<file path="src/rtl/axi_master_rd_arbiter.sv">
// axi_master_rd_arbiter
// Round-robin arbiter that shares the single read request port of an AXI
// master between NUM_REQ requesters. One burst is in flight at a time: a
// requester is granted, its request is forwarded downstream, and the returned
// beats are routed back to it. Beat count and RRESP are checked, and a
// watchdog aborts a burst whose data never completes.
module axi_master_rd_arbiter #(
  parameter int NUM_REQ        = 4,
  parameter int ADDR_WIDTH     = 64,
  parameter int DATA_WIDTH     = 32,
  parameter int TIMEOUT_CYCLES = 4096
) (
  input  logic                          clock,
  input  logic                          reset,
  // requester side
  input  logic [NUM_REQ-1:0]            req_valid,
  input  logic [NUM_REQ*ADDR_WIDTH-1:0] req_addr,
  input  logic [NUM_REQ*16-1:0]         req_burst_size,
  input  logic [NUM_REQ-1:0]            req_throttle,
  output logic [NUM_REQ-1:0]            req_ready,
  output logic [DATA_WIDTH-1:0]         rsp_data,
  output logic [NUM_REQ-1:0]            rsp_valid,
  output logic [NUM_REQ-1:0]            rsp_last,
  output logic [NUM_REQ-1:0]            rsp_err,
  // AXI master read side
  output logic                          sys_read_req,
  output logic [ADDR_WIDTH-1:0]         sys_read_addr,
  output logic [15:0]                   sys_read_burst_size,
  input  logic                          sys_read_master_ready,
  input  logic [DATA_WIDTH-1:0]         sys_read_data,
  input  logic                          sys_read_data_valid,
  input  logic                          sys_read_data_last,
  input  logic [1:0]                    sys_read_resp,
  output logic                          sys_read_throttle,
  // debug
  output logic [2:0]                    grant_idx
);

  typedef enum logic [1:0] {
    ST_IDLE  = 2'd0,
    ST_ISSUE = 2'd1,
    ST_DATA  = 2'd2
  } state_t;

  // Registered state
  state_t                  state_q, state_d;
  logic [2:0]              grant_q, grant_d;
  logic [2:0]              rr_ptr_q, rr_ptr_d;
  logic [ADDR_WIDTH-1:0]   addr_q, addr_d;
  logic [15:0]             size_q, size_d;
  logic [15:0]             beat_cnt_q, beat_cnt_d;
  logic                    err_q, err_d;            // error seen during current burst
  logic                    zero_err_q, zero_err_d;  // pending pulse for a zero-length request
  logic [31:0]             wd_q, wd_d;              // DATA-state watchdog

  // Combinational helpers
  logic                    pick_found_s;
  logic [2:0]              pick_idx_s;
  logic [ADDR_WIDTH-1:0]   addr_sel_s;
  logic [15:0]             size_sel_s;
  logic                    throttle_sel_s;
  logic [NUM_REQ-1:0]      grant_oh_s;
  logic                    beat_err_s;
  logic                    last_beat_s;
  logic [NUM_REQ-1:0]      req_ready_s;
  logic [NUM_REQ-1:0]      rsp_valid_s;
  logic [NUM_REQ-1:0]      rsp_last_s;
  logic [NUM_REQ-1:0]      rsp_err_s;

  // One-hot decode of a requester index.
  function automatic logic [NUM_REQ-1:0] to_onehot(input logic [2:0] idx);
    logic [NUM_REQ-1:0] v;
    v = {NUM_REQ{1'b0}};
    for (int i = 0; i < NUM_REQ; i++) begin
      v[i] = (3'(i) == idx);
    end
    return v;
  endfunction

  // Round-robin search starting just after ptr; returns {found, index}.
  // Offsets are scanned from the farthest to the nearest so the nearest
  // valid requester is the one left in the result.
  function automatic logic [3:0] rr_pick(input logic [NUM_REQ-1:0] valid,
                                         input logic [2:0]         ptr);
    logic [3:0] res;
    res = 4'b0000;
    for (int k = NUM_REQ; k >= 1; k--) begin
      for (int i = 0; i < NUM_REQ; i++) begin
        res = (valid[i] && (((int'(ptr) + k) % NUM_REQ) == i)) ? {1'b1, 3'(i)} : res;
      end
    end
    return res;
  endfunction

  // Arbitration and per-requester slice selection.
  always_comb begin
    logic [3:0] pick;
    pick           = rr_pick(req_valid, rr_ptr_q);
    pick_found_s   = pick[3];
    pick_idx_s     = pick[2:0];
    addr_sel_s     = {ADDR_WIDTH{1'b0}};
    size_sel_s     = 16'd0;
    throttle_sel_s = 1'b0;
    for (int i = 0; i < NUM_REQ; i++) begin
      addr_sel_s     = (3'(i) == pick_idx_s) ? req_addr[i*ADDR_WIDTH +: ADDR_WIDTH] : addr_sel_s;
      size_sel_s     = (3'(i) == pick_idx_s) ? req_burst_size[i*16 +: 16] : size_sel_s;
      throttle_sel_s = (3'(i) == grant_q) ? req_throttle[i] : throttle_sel_s;
    end
    grant_oh_s = to_onehot(grant_q);
  end

  // Next-state logic for the grant/issue/data sequence and its pulses.
  always_comb begin
    state_d     = state_q;
    grant_d     = grant_q;
    rr_ptr_d    = rr_ptr_q;
    addr_d      = addr_q;
    size_d      = size_q;
    beat_cnt_d  = beat_cnt_q;
    err_d       = err_q;
    zero_err_d  = 1'b0;
    wd_d        = wd_q;
    beat_err_s  = 1'b0;
    last_beat_s = sys_read_data_valid & sys_read_data_last;
    req_ready_s = {NUM_REQ{1'b0}};
    rsp_valid_s = {NUM_REQ{1'b0}};
    rsp_last_s  = {NUM_REQ{1'b0}};
    rsp_err_s   = zero_err_q ? grant_oh_s : {NUM_REQ{1'b0}};

    case (state_q)
      ST_IDLE: begin
        if (pick_found_s && sys_read_master_ready) begin
          grant_d     = pick_idx_s;
          addr_d      = addr_sel_s;
          size_d      = size_sel_s;
          req_ready_s = to_onehot(pick_idx_s);
          if (size_sel_s == 16'd0) begin
            // nothing to fetch: report it and rotate priority right away
            zero_err_d = 1'b1;
            rr_ptr_d   = pick_idx_s;
            state_d    = ST_IDLE;
          end else begin
            state_d = ST_ISSUE;
          end
        end else begin
          state_d = ST_IDLE;
        end
      end

      ST_ISSUE: begin
        beat_cnt_d = 16'd0;
        wd_d       = 32'd0;
        err_d      = 1'b0;
        state_d    = ST_DATA;
      end

      ST_DATA: begin
        wd_d        = wd_q + 32'd1;
        rsp_valid_s = sys_read_data_valid ? grant_oh_s : {NUM_REQ{1'b0}};
        if (sys_read_data_valid) begin
          beat_cnt_d = beat_cnt_q + 16'd1;
          // size_q is never zero here, so size_q - 1 cannot wrap
          beat_err_s = (sys_read_resp != 2'b00)
                     || (sys_read_data_last && (beat_cnt_q != (size_q - 16'd1)))
                     || (!sys_read_data_last && (beat_cnt_q >= (size_q - 16'd1)));
          err_d      = err_q | beat_err_s;
        end else begin
          beat_cnt_d = beat_cnt_q;
        end

        if (last_beat_s) begin
          rsp_last_s = grant_oh_s;
          rsp_err_s  = err_d ? grant_oh_s : {NUM_REQ{1'b0}};
          rr_ptr_d   = grant_q;
          state_d    = ST_IDLE;
        end else if ((TIMEOUT_CYCLES != 0) && (wd_q == 32'(TIMEOUT_CYCLES))) begin
          // data never completed: give up and free the port
          rsp_err_s = grant_oh_s;
          rr_ptr_d  = grant_q;
          state_d   = ST_IDLE;
        end else begin
          state_d = ST_DATA;
        end
      end

      default: begin
        state_d = ST_IDLE;
      end
    endcase
  end

  // State and datapath registers with synchronous reset.
  always_ff @(posedge clock) begin
    if (reset) begin
      state_q    <= ST_IDLE;
      grant_q    <= 3'd0;
      rr_ptr_q   <= 3'(NUM_REQ - 1);
      addr_q     <= {ADDR_WIDTH{1'b0}};
      size_q     <= 16'd0;
      beat_cnt_q <= 16'd0;
      err_q      <= 1'b0;
      zero_err_q <= 1'b0;
      wd_q       <= 32'd0;
    end else begin
      state_q    <= state_d;
      grant_q    <= grant_d;
      rr_ptr_q   <= rr_ptr_d;
      addr_q     <= addr_d;
      size_q     <= size_d;
      beat_cnt_q <= beat_cnt_d;
      err_q      <= err_d;
      zero_err_q <= zero_err_d;
      wd_q       <= wd_d;
    end
  end

  // Output drive; everything is forced low while reset is asserted so a
  // burst cut short by reset produces no stray pulses.
  always_comb begin
    if (reset) begin
      req_ready           = {NUM_REQ{1'b0}};
      rsp_data            = {DATA_WIDTH{1'b0}};
      rsp_valid           = {NUM_REQ{1'b0}};
      rsp_last            = {NUM_REQ{1'b0}};
      rsp_err             = {NUM_REQ{1'b0}};
      sys_read_req        = 1'b0;
      sys_read_addr       = {ADDR_WIDTH{1'b0}};
      sys_read_burst_size = 16'd0;
      sys_read_throttle   = 1'b0;
      grant_idx           = 3'd0;
    end else begin
      req_ready           = req_ready_s;
      rsp_data            = (state_q == ST_DATA) ? sys_read_data : {DATA_WIDTH{1'b0}};
      rsp_valid           = rsp_valid_s;
      rsp_last            = rsp_last_s;
      rsp_err             = rsp_err_s;
      sys_read_req        = (state_q == ST_ISSUE);
      sys_read_addr       = addr_q;
      sys_read_burst_size = size_q;
      sys_read_throttle   = (state_q == ST_DATA) ? throttle_sel_s : 1'b0;
      grant_idx           = grant_q;
    end
  end

endmodule
</file>
<file path="config.mk">
export PLATFORM = ihp-sg13g2
export DESIGN_NAME = axi_master_rd_arbiter
export DESIGN_NICKNAME = d
export VERILOG_FILES = /design/src/rtl/axi_master_rd_arbiter.sv
export SDC_FILE = /design/constraint.sdc
export NUM_CORES = 1
export LEC_CHECK = 0
export BUFFER_PORTS_ARGS = -buffer_cell sg13g2_buf_4
export CORE_MARGIN = 25
export CORE_UTILIZATION = 51
export DETAILED_ROUTE_END_ITERATION = 10
export GPL_ROUTABILITY_DRIVEN = 0
export PLACE_DENSITY = 0.83
export SLEW_MARGIN = 20
export SYNTH_ARGS = -nofsm -noshare
export SYNTH_HDL_FRONTEND = slang
export SYNTH_SLANG_ARGS = --single-unit
</file>
<file path="constraint.sdc">
create_clock -name clock -period 2.6 [get_ports clock]
set_input_delay 0.52 -clock clock [delete_from_list [all_inputs] [get_ports clock]]
set_output_delay 0.52 -clock clock [all_outputs]
set_load 0.02 [all_outputs]
</file>
==> flow_summary.ini, run 1 <==
[outcome]
status = finished with violations
violations = fanout limit, setup timing

[critical_path]
critPathMostFrequentCell = buf_1
arrival_ns = 2.95
worstSetupPathType = reg -> reg
regToRegSetupSlack_ns = -0.11
crit_slowest_cell = nand4_1
required_ns = 2.84
worstSetupEndpointType = flop
startpoint = size_q[0]
worst-r2r-cell-count = 28
cp_num_buf_inv = 21
cp-start-kind = flop
worstPathMaxFanout = 5
endpoint = err_q
critPathTopFamily = buffers and inverters
cp_slowest_stage_delay_ns = 0.22
cp.depth = 28
reg2reg_from = size_q[0]
reg2reg_to = err_q

[routing]
drt-total-wl_mm = 69.5
wl_metal4_mm = 4.30
routedWlPerCell_microns = 34.9
metal3_wirelength_mm = 31.8
wl_metal2_mm = 33.3
drt_pass1_iterations = 5
vias = 12142
viasPerCell = 6.10
remaining_drc_errors = 0
ant_nets = 0
dr.first_iter.drc_count = 944

[timing]
skew_ns = 0.00732
setup_tns_ns = -0.198
tightest_slew_ns = 0.453
finalCriticalPeriod_ns = 2.71
timing.final.crit_share = 1.04
postLayoutSetupSlackWorst_ns = -0.110
relSlewSlack = 0.819
rsz0062_at_grt = true
drv_fanout = 1
fmax_mhz = 369
hold_violations = 0
setup_viol = 5
drv_slew = 0

[cts]
clk_pin_slew_ns = 0.03
cts_buffers = 49
cts_buffer_depth = 3
htree_levels = 5
cts_tree = built
root_buffer = buf_8
clk_latency_ns = 0.37
clock-sinks = 136

[floorplanning]
die_y_microns = 243
num_rows = 50
die_x_microns = 243
taps = 0
coreArea_sq_um = 36500
die_area_sq_um = 59300
num_io_pins = 500
start_util = 0.524

[global_routing]
antenna_found_initial = 0
grt_pass1_wl_mm = 96.4
grtUsageTotal = 0.149
grt_remaining_overflow = 0
grt_pass1_vias = 12016
grt_max_degree = 17

[synth]
postSynthCellCount = 1257
synth.distinct_cells = 35
ys_warn_count = 1
synth_seq_cells = 136
syn_area_sq_um = 19100
synth_seq_area_share = 0.349
syn_area_per_cell_sq_um = 15.2

[layout]
syn2layout_area_growth_pct = 53.7
nNetsFinal = 2352
antenna_cells = 0
drive_gt1_frac = 0.302
stdcell_count = 1991

[power]
p_leak_nw = 728
p_per_area_nw_per_um2 = 243
vdd.ir_drop.worst_uv = 6730

[min_path]
holdCritStartpoint = addr_q[3]
hold_class = reg -> reg
holdPathStages = 2

[flow_run]
cap_viol_max_count = 0

[placement]
io_buffers = 498
hpwlAfterDp_mm = 58.2
placedCellCount = 1889
[per-stage QoR]
stage          power (W)  utilization  hold slack, ns  worst slack (ns)  instance area (sq um)
6_report         0.00713        0.805           0.292            -0.110                  29300
2_1_floorplan    0.00377            -           0.276            0.0990                  20100
3_5_place_dp     0.00438        0.747           0.287             0.120                  27300
3_3_place_gp     0.00435        0.747           0.283             0.148                  27300
4_1_cts          0.00701        0.792           0.294           0.00312                  28900
5_1_grt          0.00733        0.805           0.307            -0.266                  29300
[sequential cells by signal, indices dropped and copies added (netlist names)]
signal	cells
grant_q	2
size_q	16
state_q	2
wd_q	32
addr_q	64
rr_ptr_q	2
err_q	1
zero_err_q	1
beat_cnt_q	16
[what timing repair did]
item,in CTS,in global routing
gates resized for setup,7,27
hold buffers,0,0
setup buffers,7,39
endpoints found under the setup margin,4,4
pin swaps,6,15
[synthesized netlist by cell type]
master | n | area, sq um
nand2_1 | 217 | 1570
a21oi_1 | 140 | 1270
dfrbpq_1 | 136 | 6660
buf_1 | 117 | 849
nor2b_1 | 92 | 835
nor2_1 | 86 | 624
mux4_1 | 83 | 3160
o21ai_1 | 47 | 426
and2_1 | 41 | 372
nand3_1 | 35 | 318
inv_1 | 30 | 163
nor4_1 | 30 | 327
nand4_1 | 21 | 229
nor3_1 | 19 | 172
nand2b_1 | 18 | 163
buf_2 | 16 | 145
mux2_1 | 15 | 272
or2_1 | 15 | 136
xor2_1 | 12 | 174
nand3b_1 | 10 | 127
xnor2_1 | 10 | 145
a21o_1 | 9 | 114
and4_1 | 9 | 131
a221oi_1 | 8 | 116
a22oi_1 | 8 | 86.8
and3_1 | 7 | 88.9
or3_1 | 5 | 63.5
or4_1 | 5 | 72.6
buf_4 | 4 | 58.1
nor4_2 | 4 | 87.1
buf_8 | 3 | 70.8
nor3_2 | 2 | 32.7
nor2_2 | 1 | 10.9
tiehi | 1 | 7.26
tielo | 1 | 7.26
[power by group]
group          total [W]  switching, W  internal (W)
combinational    0.00147      0.000669      0.000799
clock            0.00263      0.000796       0.00183
sequential       0.00303     0.0000565       0.00297
[how the worst min path moves through the flow]
stage / endpoint
global route: addr_q[22]
detailed placement: addr_q[3]
CTS: addr_q[3]
floorplan: addr_q[0]
finish: addr_q[3]
global placement: addr_q[31]
[cell type report]
cell class | count | area, sq um
clock buffer | 49 | 1500
clock inverter | 8 | 43.5
fill | 1394 | 7130
inverter | 30 | 163
multi-input combinational | 949 | 11200
sequential | 136 | 6670
tie | 137 | 994
timing repair buffer | 682 | 8740
[layer usage]
| layer | track usage | part of all wire | vias to the layer above |
|---|---|---|---|
| Metal4 | 0.00701 | 0.062 | 15 |
| Metal2 | 0.356 | 0.48 | 5652 |
| Metal5 | 0 | 0.0015 | - |
| Metal1 | - | - | 5902 |
| Metal3 | 0.243 | 0.46 | 573 |
[tightest hold or removal path: cells and delay by family, from the launching register on]
| family | cells | cell delay (ns) |
|---|---|---|
| flip-flops | 1 | 0.17 |
| AO/OA/AOI/OAI | 1 | 0.05 |
| AND/OR/NAND/NOR | 1 | 0.03 |
[layout by cell type (no fill, tap or decap)]
cell      Yosys  final
and4_1        9      9
or2_1        15     15
nand3_1      35     35
buf_4         4    505
dfrbpq_1    136    132
buf_16        0     16
xnor2_1      10     10
nand2b_1     18     18
o21ai_1      47     47
mux2_1       15     15
xor2_1       12     12
nor2_2        1      4
nand4_1      21     21
a22oi_1       8      8
nor2_1       86     83
and2_1       41     41
nor2b_1      92     92
tielo         1      1
dfrbpq_2      0      4
tiehi         1    136
buf_2        16     16
nor3_1       19     17
or3_1         5      5
mux4_1       83     83
inv_1        30     38
a21oi_1     140    133
buf_8         3     39
nor3_2        2      4
or4_1         5      5
buf_1       117    155
a221oi_1      8      8
and3_1        7      7
a21oi_2       0      7
a21o_1        9      9
nand3b_1     10     10
nand2_1     217    217
nor4_1       30     27
nor4_2        4      7
[logic make-up after synthesis]
family	count (synthesis)	share of synthesized area
AOI/OAI and AO/OA	212	0.105
DFF	136	0.349
xor gates and xnor gates	22	0.0167
muxes	98	0.180
other	2	0.000760
buffers and inverters	170	0.0674
and+or+nand+nor	617	0.281
Power figures use the tool's default switching activity.
==> inputs of run 2 (changes only) <==
RECOVER_POWER = 100   (was not set)
==> flow_summary.ini, run 2 (synthesized netlist as in run 1, its figures left out) <==
[placement]
dp_slack_ns = 0.120
io_buffers = 498
place_area_sq_um = 27300
hpwlAfterDp_mm = 58.2

[timing]
postLayoutSetupSlackWorst_ns = -0.105
finalCriticalPeriod_ns = 2.71
setup_viol = 5
drv_fanout = 1
relSlewSlack = 0.813
tightest_slew_ns = 0.469
rsz0062_at_grt = true
fmax_mhz = 370
skew_ns = 0.00765
hold_violations = 0
drv_slew = 0
timing.final.crit_share = 1.04

[power]
p_leak_nw = 752
p_comb_frac = 0.200
pwr-share-clk = 0.371
switching_share = 0.214
p_per_area_nw_per_um2 = 249
p_switching_w = 0.00152
power.total_w = 0.00707
intPower_w = 0.00556
vdd.ir_drop.worst_uv = 7260
p_seq_frac = 0.428

[routing]
vias = 12207
dr.first_iter.drc_count = 868
ant_nets = 0
routedWlPerCell_microns = 34.9
drt_pass1_iterations = 5
viasPerCell = 6.13
remaining_drc_errors = 0
drt-total-wl_mm = 69.6

[layout]
fillerInstances = 1494
nNetsFinal = 2352
final_common_cell = buf_4
drive_gt1_frac = 0.231
post-route-util = 0.777
multi_input_area_sq_um = 11200
final_cell_mix = buf_4 (373), buf_1 (295), nand2_1 (217), tiehi (136), a21oi_1 (133)
largest_register_ff_count = 64
regArea_sq_um = 6670
antenna_cells = 0
syn2layout_area_growth_pct = 48.5
top_register = addr_q
largest_registers = addr_q: 64 flops, wd_q: 32 flops
design_area_sq_um = 28400

[cts]
cts_tree = built
clk_latency_ns = 0.37
clk_pin_slew_ns = 0.02
htree_levels = 5
cts_buffer_depth = 3
clock-sinks = 136
cts_buffers = 49
root_buffer = buf_8

[flow_run]
cap_viol_max_count = 0

[critical_path]
cp-start-kind = flop
arrival_ns = 2.94
worstPathMaxFanout = 5
worstSetupEndpointType = flop
required_ns = 2.84
regToRegSetupSlack_ns = -0.11
critPathMostFrequentCell = buf_1
crit_slowest_cell = nand4_1
worstSetupPathType = reg -> reg
cp_slowest_stage_delay_ns = 0.22

[global_routing]
grt_max_degree = 17
grt_remaining_overflow = 0
grt_pass1_wl_mm = 96.4
grtUsageTotal = 0.149
grt_pass1_vias = 12016
antenna_found_initial = 0

[floorplanning]
die_y_microns = 243
taps = 0
start_util = 0.524
die_x_microns = 243
coreArea_sq_um = 36500
die_area_sq_um = 59300
num_rows = 50
num_io_pins = 500

[min_path]
hold_class = reg -> reg

[outcome]
violations = fanout limit, setup timing
status = finished with violations
[run 2: stage by stage]
step / TNS, ns / hold slack, ns / cells
CTS: 0 / 0.294 / 1953
floorplan: 0 / 0.276 / 1392
detailed placement: 0 / 0.287 / 1889
global placement: 0 / 0.283 / 1889
finish: -0.171 / 0.291 / 1991
global route: -1.06 / 0.307 / 1991
[run 2: worst paths after layout]
kind	startpoint	to	depth (start not counted)
worst min register to register	addr_q[3]	addr_q[3]	2
worst min-delay path	addr_q[3]	addr_q[3]	2
worst max-delay path	size_q[0]	err_q	28
worst max register to register	size_q[0]	err_q	28
[run 2: what timing repair did]
| action | CTS | global route |
|---|---|---|
| setup buffers | 7 | 39 |
| resized for setup | 7 | 27 |
| hold buffers | 0 | 0 |
| pin swaps | 6 | 15 |
| setup endpoints to repair | 4 | 4 |
[run 2: layout make-up]
| type | count | area share |
|---|---|---|
| clock buffers | 49 | 0.0531 |
| clock inverters | 8 | 0.00154 |
| inverters | 30 | 0.00576 |
| multi-input cells | 949 | 0.395 |
| flip-flops and latches | 136 | 0.235 |
| tie cells | 137 | 0.0351 |
| repair buffers | 682 | 0.274 |
[run 2: power by group through the flow]
stage,Combinational (W),Clock (W),Sequential [W]
final,0.00142,0.00263,0.00303
after global routing,0.00150,0.00273,0.00304
after CTS,0.00136,0.00263,0.00303
after detailed placement,0.00134,0,0.00305
after global placement,0.00131,0,0.00304
after floorplan,0.000755,0,0.00301
[run 2: critical path, delay by kind of cell (launching register included)]
| kind | cells | cell delay (ns) |
|---|---|---|
| buffers and inverters | 21 | 1.55 |
| flip-flops | 1 | 0.21 |
| AO/OA/AOI/OAI | 3 | 0.27 |
| AND/OR/NAND/NOR | 4 | 0.54 |
[run 2: per-layer routing]
metal / up-vias / routed length (microns) / GRT usage
Metal1: 5905 / - / -
Metal2: 5683 / 32800 / 0.356
Metal3: 607 / 32000 / 0.243
Metal4: 12 / 4720 / 0.00701
Metal5: - / 66 / 0
==> inputs of run 3 (changes only) <==
CORE_UTILIZATION = 52   (was 51)
CTS_BUF_LIST = sg13g2_buf_4   (was not set)
PLACE_DENSITY = 0.85   (was 0.83)
==> flow_summary.ini, run 3 (synthesized netlist as in run 1, its figures left out) <==
[outcome]
status = finished with violations
violations = fanout limit, setup timing

[layout]
drive_gt1_frac = 0.239
design_area_sq_um = 27500
regArea_sq_um = 6670
nNetsFinal = 2336
top_register = addr_q
antenna_cells = 0
multi_input_area_sq_um = 11200
final_cell_mix = buf_4 (429), buf_1 (268), nand2_1 (217), tiehi (136), a21oi_1 (133)
post-route-util = 0.762
largest_register_ff_count = 64
final_common_cell = buf_4
syn2layout_area_growth_pct = 44.1
largest_registers = addr_q: 64 flops, wd_q: 32 flops
fillerInstances = 1593

[critical_path]
reg2reg_to = err_q
regToRegSetupSlack_ns = 0.03
worstSetupEndpointType = primary output
worstSetupPathType = reg -> out
arrival_ns = 2.21
required_ns = 2.08
worstPathMaxFanout = 7
worst-r2r-cell-count = 24
cp-start-kind = flop
reg2reg_from = size_q[1]

[power]
intPower_w = 0.00439
p_comb_frac = 0.242
switching_share = 0.226
p_leak_nw = 741
p_seq_frac = 0.532
pwr-share-clk = 0.226
p_per_area_nw_per_um2 = 206
vdd.ir_drop.worst_uv = 7720
p_switching_w = 0.00128

[global_routing]
top_usage_layer = Metal2
grt_max_degree = 17
antenna_found_initial = 0
use_metal3 = 0.245
grt_pass1_wl_mm = 96.7
use_metal4 = 0.00849
grt_remaining_overflow = 0
grt_pass1_vias = 12199
grtUsageTotal = 0.149
use_metal2 = 0.355

[cts]
htree_levels = 5
cts_buffer_depth = 3
cts_tree = built
clk_latency_ns = 0.40
clk_pin_slew_ns = 0.04
clock-sinks = 136
cts_buffers = 49
root_buffer = buf_4
hold_buffers = 0

[floorplanning]
start_util = 0.529
coreArea_sq_um = 36100
taps = 0
die_x_microns = 242
die_y_microns = 242
num_io_pins = 500
num_rows = 50
die_area_sq_um = 58400

[timing]
rsz0062_at_grt = true
tightest_slew_ns = 0.611
finalCriticalPeriod_ns = 2.73
relSlewSlack = 0.756
timing.final.crit_share = 1.05
drv_slew = 0
postLayoutSetupSlackWorst_ns = -0.133
hold_violations = 0
skew_ns = 0.0189
fmax_mhz = 366
setup_tns_ns = -0.525
setup_viol = 4
drv_fanout = 1

[routing]
remaining_drc_errors = 0
dr.first_iter.drc_count = 1016
drt-total-wl_mm = 67.6
ant_nets = 0
viasPerCell = 6.14
routedWlPerCell_microns = 34.2
drt_pass1_iterations = 5
vias = 12120

[placement]
dp_slack_ns = 0.106
io_buffers = 498
hpwlAfterDp_mm = 57.7
place_area_sq_um = 27200

[min_path]
worst_hold_path.endpoint = addr_q[41]
holdCritStartpoint = addr_q[41]
hold_class = reg -> reg
holdPathStages = 2

[flow_run]
cap_viol_max_count = 0
## run 3: routing by layer
layer	vias to the layer above	wire [microns]
Metal1	5866	-
Metal2	5710	32200
Metal5	-	59
Metal4	13	3890
Metal3	531	31400
## run 3: worst max-delay path by stage
stage                         to             start  cells after the start
global placement      rsp_err[3]  sys_read_resp[0]                     10
finish                rsp_err[3]         size_q[1]                     13
global route          rsp_err[3]         size_q[1]                     12
detailed placement   rr_ptr_q[1]      req_valid[3]                     10
CTS                   rsp_err[2]         size_q[3]                     11
floorplan           req_ready[1]      req_valid[2]                      9
## run 3: repair_timing
action	CTS	global route
setup buffers	29	7
resized for setup	12	36
setup endpoints to repair	4	6
pin swaps	9	10
## run 3: worst max-delay path: stages, from the launching register on
cell and delay [ns]:
dfrbpq_2 0.19, buf_8 0.08, nor4_2 0.18, nand4_1 0.23
buf_2 0.15, a21oi_2 0.08, o21ai_1 0.08, a221oi_1 0.19
buf_1 0.12, and4_1 0.16, o21ai_1 0.07, buf_4 0.11
a21oi_2 0.08, buf_8 0.10
## run 3: power by group through the flow
| stage | Combinational [W] | Clock (W) | Sequential [W] |
|---|---|---|---|
| finish | 0.00137 | 0.00128 | 0.00302 |
| global route | 0.00147 | 0.00139 | 0.00302 |
| CTS | 0.00137 | 0.00128 | 0.00301 |
| detailed placement | 0.00133 | 0 | 0.00305 |
| global placement | 0.00130 | 0 | 0.00304 |
| floorplan | 0.000755 | 0 | 0.00301 |
## run 3: stage by stage
| step | instances | power (W) | hold slack, ns |
|---|---|---|---|
| 6_report | 1975 | 0.00567 | 0.297 |
| 3_5_place_dp | 1890 | 0.00438 | 0.288 |
| 3_3_place_gp | 1890 | 0.00434 | 0.282 |
| 5_1_grt | 1975 | 0.00588 | 0.313 |
| 4_1_cts | 1976 | 0.00567 | 0.299 |
| 2_1_floorplan | 1392 | 0.00377 | 0.276 |
## run 3: final cells by class
class,instances,area share
clock inverter,8,0.00158
sequential,136,0.243
inverter,30,0.00593
timing repair buffer,666,0.281
multi-input combinational,949,0.407
clock buffer,49,0.0258
tie,137,0.0361
